**src/rtl/alu_regfile.sv**
```systemverilog
// alu_regfile: operand-supply and write-back stage for the 16-bit ALU.
// Sixteen general-purpose registers feed registered operands A and B; the
// write port takes the ALU result S, and a 5-bit PSR {C,L,F,Z,N} captures the
// ALU flags under a per-bit mask.
// Optional build macro: REGFILE_BYPASS_EN -- when defined, a same-cycle write
// to the address being read is forwarded straight into a_out/b_out.
module alu_regfile #(
    parameter int unsigned DATA_W   = 16,
    parameter int unsigned ADDR_W   = 4,
    parameter int unsigned NUM_REGS = 16,
    parameter int unsigned FLAG_W   = 5
) (
    input  logic              clk,
    input  logic              rst_n,
    input  logic              stall,
    input  logic [ADDR_W-1:0] ra_addr,
    input  logic [ADDR_W-1:0] rb_addr,
    output logic [DATA_W-1:0] a_out,
    output logic [DATA_W-1:0] b_out,
    input  logic              wr_en,
    input  logic [ADDR_W-1:0] wr_addr,
    input  logic [DATA_W-1:0] wr_data,
    input  logic              flag_en,
    input  logic [FLAG_W-1:0] flag_mask,
    input  logic [FLAG_W-1:0] flags_in,
    output logic [FLAG_W-1:0] flags_out
);

    // NUM_REGS equals 2**ADDR_W, so every address maps to a real register
    // and no wrap or clamp logic is needed on any port.
    logic [DATA_W-1:0] regs [NUM_REGS];

    logic [DATA_W-1:0] a_next;
    logic [DATA_W-1:0] b_next;
    logic [FLAG_W-1:0] flags_next;

    // Register array write port; reset clears every entry and cancels any write.
    always_ff @(posedge clk) begin
        if (!rst_n) begin
            regs <= '{default: '0};
        end else if (wr_en) begin
            regs[wr_addr] <= wr_data;
        end
    end

    // Operand selection: stale array value, or forwarded write data when bypass is built in.
    always_comb begin
        a_next = regs[ra_addr];
        b_next = regs[rb_addr];
`ifdef REGFILE_BYPASS_EN
        if (wr_en && (wr_addr == ra_addr)) begin
            a_next = wr_data;
        end
        if (wr_en && (wr_addr == rb_addr)) begin
            b_next = wr_data;
        end
`endif
    end

    // Registered read ports; stall freezes both operands while writes continue.
    always_ff @(posedge clk) begin
        if (!rst_n) begin
            a_out <= '0;
            b_out <= '0;
        end else if (!stall) begin
            a_out <= a_next;
            b_out <= b_next;
        end
    end

    // Masked PSR merge: masked bits take the new flag, the rest keep their value.
    always_comb begin
        flags_next = (flags_out & ~flag_mask) | (flags_in & flag_mask);
    end

    // PSR register, independent of wr_en and stall.
    always_ff @(posedge clk) begin
        if (!rst_n) begin
            flags_out <= '0;
        end else if (flag_en) begin
            flags_out <= flags_next;
        end
    end

endmodule

```
**config.mk**
```make
export PLATFORM = ihp-sg13g2
export DESIGN_NAME = alu_regfile
export DESIGN_NICKNAME = d
export VERILOG_FILES = /design/src/rtl/alu_regfile.sv
export SDC_FILE = /design/constraint.sdc
export NUM_CORES = 1
export LEC_CHECK = 0
export BUFFER_PORTS_ARGS = -buffer_cell sg13g2_buf_2
export CAP_MARGIN = 20
export CORE_MARGIN = 20
export CORE_UTILIZATION = 25
export CTS_BUF_LIST = sg13g2_buf_8
export CTS_CLUSTER_DIAMETER = 150
export DETAILED_ROUTE_END_ITERATION = 8
export PLACE_DENSITY_LB_ADDON = 0.3
export SYNTH_ARGS = -nofsm -noshare
export SYNTH_HDL_FRONTEND = slang
export SYNTH_SLANG_ARGS = --single-unit
```
**constraint.sdc**
```tcl
create_clock -name clk -period 1.55 [get_ports clk]
set_input_delay 0.0775 -clock clk [delete_from_list [all_inputs] [get_ports clk]]
set_output_delay 0.0775 -clock clk [all_outputs]
set_load 0.005 [all_outputs]
```
Yosys cells after proc, flatten, opt, wreduce, memory -nomap -nowiden. Index checks and enable logic that the tools add are counted.

Input port bits: 43. Output and inout port bits: 37. Register bits: 293. Memory bits (read-only): 0. Logic and storage cells: 40. Memories kept: 0. Bits in latches: 0. Memory bits (writable): 0.

Multipliers: 0. Order comparisons: 4. Equal/unequal tests: 0. Div/mod/pow operators: 0. Bitwise operators: 7. Add/sub/neg operators: 0. Reduce and logical (&&, ||, !) cells: 1. Multiplexer cells: 9. Shift operators: 0.

Operators by type and width (count): bitwise mux 256 bit (1); binary-select mux 16 bit (select 4 bit) (2); 2-to-1 mux 16 bit (5); demux 16 bit (select 4 bit) (1); greater-or-equal comparator 5 bit (second input constant) (3); NOT 4 -> 5 bit (3); bitwise AND 5 bit (2); less-than comparator 5 x 1 -> 1 bit (second input constant) (1); NOT 5 bit (1); bitwise OR 5 bit (1); logical AND 1 bit (1).

Logic depth before layout (Yosys ltp).
Depth after elaboration: 6. Mapped depth: 8. Gate-level depth less buffers: 5.

Least setup slack after synthesis. OpenSTA, ideal clock, no wires.

Path kind: input-to-reg. Start point: input wr_en. End point: register regs[170] in the netlist's numbering. Library setup time: 117 ps. Stages on the path: 7. Required time: 1433 ps. Setup slack: 650 ps. Path buffers: 2. Data arrival time: 783 ps. Cell sequence: nor2b_2 > nand2_2 > nor2_1 > buf_8 > buf_16 > mux2_2 > and2_1.

RTL lines: start, declared (line 20) `input logic wr_en,`; end signal, assigned by index (line 42) `regs[wr_addr] <= wr_data;`; end, declared (line 31) `logic [DATA_W-1:0] regs [NUM_REGS];`.

Worst setup path in the final report.
Start point: input wr_addr[0]. End point: register regs[27] in the netlist's numbering.

Word-level cells in the longest chain between the ends: 6. Elaborated cells on any way between the ends: 7. Those cells by class: 2 x order compare; 3 x mux; 1 x bitwise; 1 x reduce/logical.

Ends and longest elaborated chain: start, declared (line 21) `input logic [ADDR_W-1:0] wr_addr,`; NOT 4 -> 5 bit (implied by the code) * (line 42); greater-or-equal comparator 5 bit (implied by the code) or less-than comparator 5 x 1 -> 1 bit (tied branches) (line 42); logical AND 1 bit (implied by the code) (line 42); 2-to-1 mux 16 bit (implied by the code) (line 42); demux 16 bit (select 4 bit) * (line 42); bitwise mux 256 bit * (line 42).

Mark *: on every way between the ends. The rest lies on a longest branch, timed or not. A chain may end at the register's enable or synchronous reset.

==> qor.yml <==
r2r_end: "a_out[14]"
ff2ff_path_depth: 5
io_pins: 80
final-setup-viol-count: 0
core_area_mm2: 0.127
gp_congestion: 0.488
drv_fanout: 0
start_util_pct: 25.3
rsz0062_at_grt: "no"
drt_wl_total_um: 82800
timing.fmax_mhz: 894
period_share_pct: 72.1
cts_tree: "done"
hold_viol_final: 0
worst_path_most_repeated_cell: "buf_2"
cp-startpoint: "wr_addr[0]"
overflow: 0
maxCapViolations: 0
antenna_left: 0
yosysTopAreaCell: "dfrbpq_1"
die_h_um: 399
placedCellCount: 2255
clock_skew_ns: 0.0105
crit_slowest_cell: "buf_2"
crit_required_ns: 1.75
crit_type: "primary input to flip-flop"
min_period_ns: 1.12
antenna_found_initial: 1
synthCells: 1802
synth_seq_cells: 293
route.detailed.drc: 0
antenna_cells: 0
path_delay_family: "simple AND/OR/NAND/NOR gates"
track_usage_pct: 6.72
ys_types: 27
finalNonFillerCells: 2311
die-area_mm2: 0.159
syn_avg_cell_area_um2: 17.9
worst-path-stages: 6
worstReg2RegStart: "regs[14]"
cts-root-buf: "buf_8"
slew_viol_final: 0
crit_end: "regs[27]"
fin_area_mm2: 0.0360
grt_pass1_vias: 14400
nets: 2352
grt_pass1_wl_um: 119000
ys_warn_count: 1
post_dp_cell_area_mm2: 0.0347
vias: 13800
hold-path-cell-count: 3
postCtsSetupRepairBufs: 0
wire_per_inst_um: 35.8
path_cells: "buf_2 -> nand3b_1 -> nor2_1 -> buf_2 -> mux2_1 -> and2_1"
hold_slack_ns: 0.0611
firstDrtPassIters: 5
drive_gt1_share_pct: 10.8
hold_path.class: "primary input to flip-flop"
via_per_inst: 5.97
h-tree-depth: 3
cts_buffers: 46
cp_num_buf_inv: 2
mostFrequentLayoutCells: "293 x dfrbpq_1, 293 x tiehi, 267 x and2_1"
setup_tns_ns: 0
numPortBuffers: 79
synth_seq_area_share_pct: 44.6
rows: 94
end_kind: "flip-flop"
syn_to_final_growth_pct: 11.8
grt_max_degree: 9
cts.repair.resized: 0
clk_pin_slew_ns: 0.03
tightest_slew_ns: 0.513
slew_headroom_pct: 79.6
hpwl_um: 62900
clk_latency_ns: 0.32
drt_iter0_drc: 648
nWellTaps: 0
ff2ff_setup_slack_ns: 0.65
synth-main-ff-cell: "dfrbpq_1"
power_leakage_uw: 5.86
ir_drop_mv: 8.05
cp_slowest_stage_delay_ns: 0.33
arrival_ns: 1.32
fp.dieW_um: 399
cts.sinks: 293
synthesis.area_mm2: 0.0322
status: "finished, final reports clean"
cp_max_fo: 8
fill_cells: 8614
power_uw: 16300
synth.area.top_cells: "dfrbpq_1 45%, mux2_1 14%, and2_1 7.5%"
startpoint_type: "primary input"
synthDominantCellAreaShare_pct: 44.6
clk_path_buf_depth: 3
p_per_area_mw_per_mm2: 454
[cell type report]
type / instances / area (um^2) / area share, %
Clock buffer: 50 / 1180 / 3.28
Multi-Input combinational cell: 1311 / 14900 / 41.3
Tie cell: 293 / 2130 / 5.91
Timing Repair Buffer: 364 / 3450 / 9.60
Sequential cell: 293 / 14400 / 39.9
[cells in the mapped netlist (2+ instances only)]
| master | number |
|---|---|
| dfrbpq_1 | 293 |
| and2_1 | 267 |
| mux2_1 | 254 |
| nand2b_1 | 225 |
| o21ai_1 | 172 |
| nand3_1 | 113 |
| nand2_1 | 89 |
| a22oi_1 | 88 |
| buf_2 | 71 |
| buf_8 | 55 |
| buf_1 | 42 |
| nand4_1 | 28 |
| mux2_2 | 23 |
| buf_4 | 19 |
| nor2_1 | 14 |
| mux4_1 | 12 |
| nor2b_1 | 10 |
| buf_16 | 9 |
| a21oi_1 | 4 |
| nand2b_2 | 3 |
| nor3_2 | 3 |
| nand2_2 | 2 |
| nor2b_2 | 2 |
[sequential cells by signal, summed over array words and instances (netlist names)]
name       count
b_out         16
flags_out      5
regs         256
a_out         16
[cell families after synthesis]
family                 after synthesis  synth area share, %
other                                1               0.0226
and+or+nand+nor                    758                 21.1
muxes                              289                 17.2
DFF                                293                 44.6
buffers and inverters              197                 9.15
AOI/OAI and AO/OA                  264                 7.93
[worst min path at each step]
stage	from	end	slack, ns
detailed placement	b_out[10]	b_out[10]	0.30
global placement	b_out[8]	b_out[8]	0.30
global route	wr_data[1]	regs[209]	0.003
CTS	wr_data[15]	regs[79]	0.002
floorplan	flags_out[0]	flags_out[0]	0.24
finish	wr_data[3]	regs[211]	0.06
[metrics by stage]
| step | util, % | setup WS, ns |
|---|---|---|
| 3_5_place_dp | 27.2 | 0.115 |
| 2_1_floorplan | - | 0.650 |
| 6_report | 28.2 | 0.432 |
| 4_1_cts | 28.2 | 0.479 |
| 3_3_place_gp | 27.2 | 0.127 |
| 5_1_grt | 28.2 | 0.446 |
[what timing repair did]
item | CTS | global route
endpoints found under the setup margin | 0 | 0
hold buffers | 5 | 1
hold endpoints to repair | 5 | 2
[power by group]
part	switching, uW	internal (uW)
logic	817	565
registers	72.4	10400
clock network	2090	2380
[worst reg2reg max path, delay by kind of cell, from the launching register on]
kind	cells	stage delay (ns)
AOI/OAI and AO/OA	2	0.15
DFF	1	0.20
and+or+nand+nor	3	0.41
[per-layer routing]
metal | GRT usage, % | up-vias | wire length [um]
Metal1 | - | 7135 | -
Metal2 | 15.3 | 6373 | 41400
Metal3 | 11.8 | 280 | 39500
Metal4 | 0.145 | 6 | 1920
Metal5 | 0 | - | 43
Power figures use the tool's default switching activity.
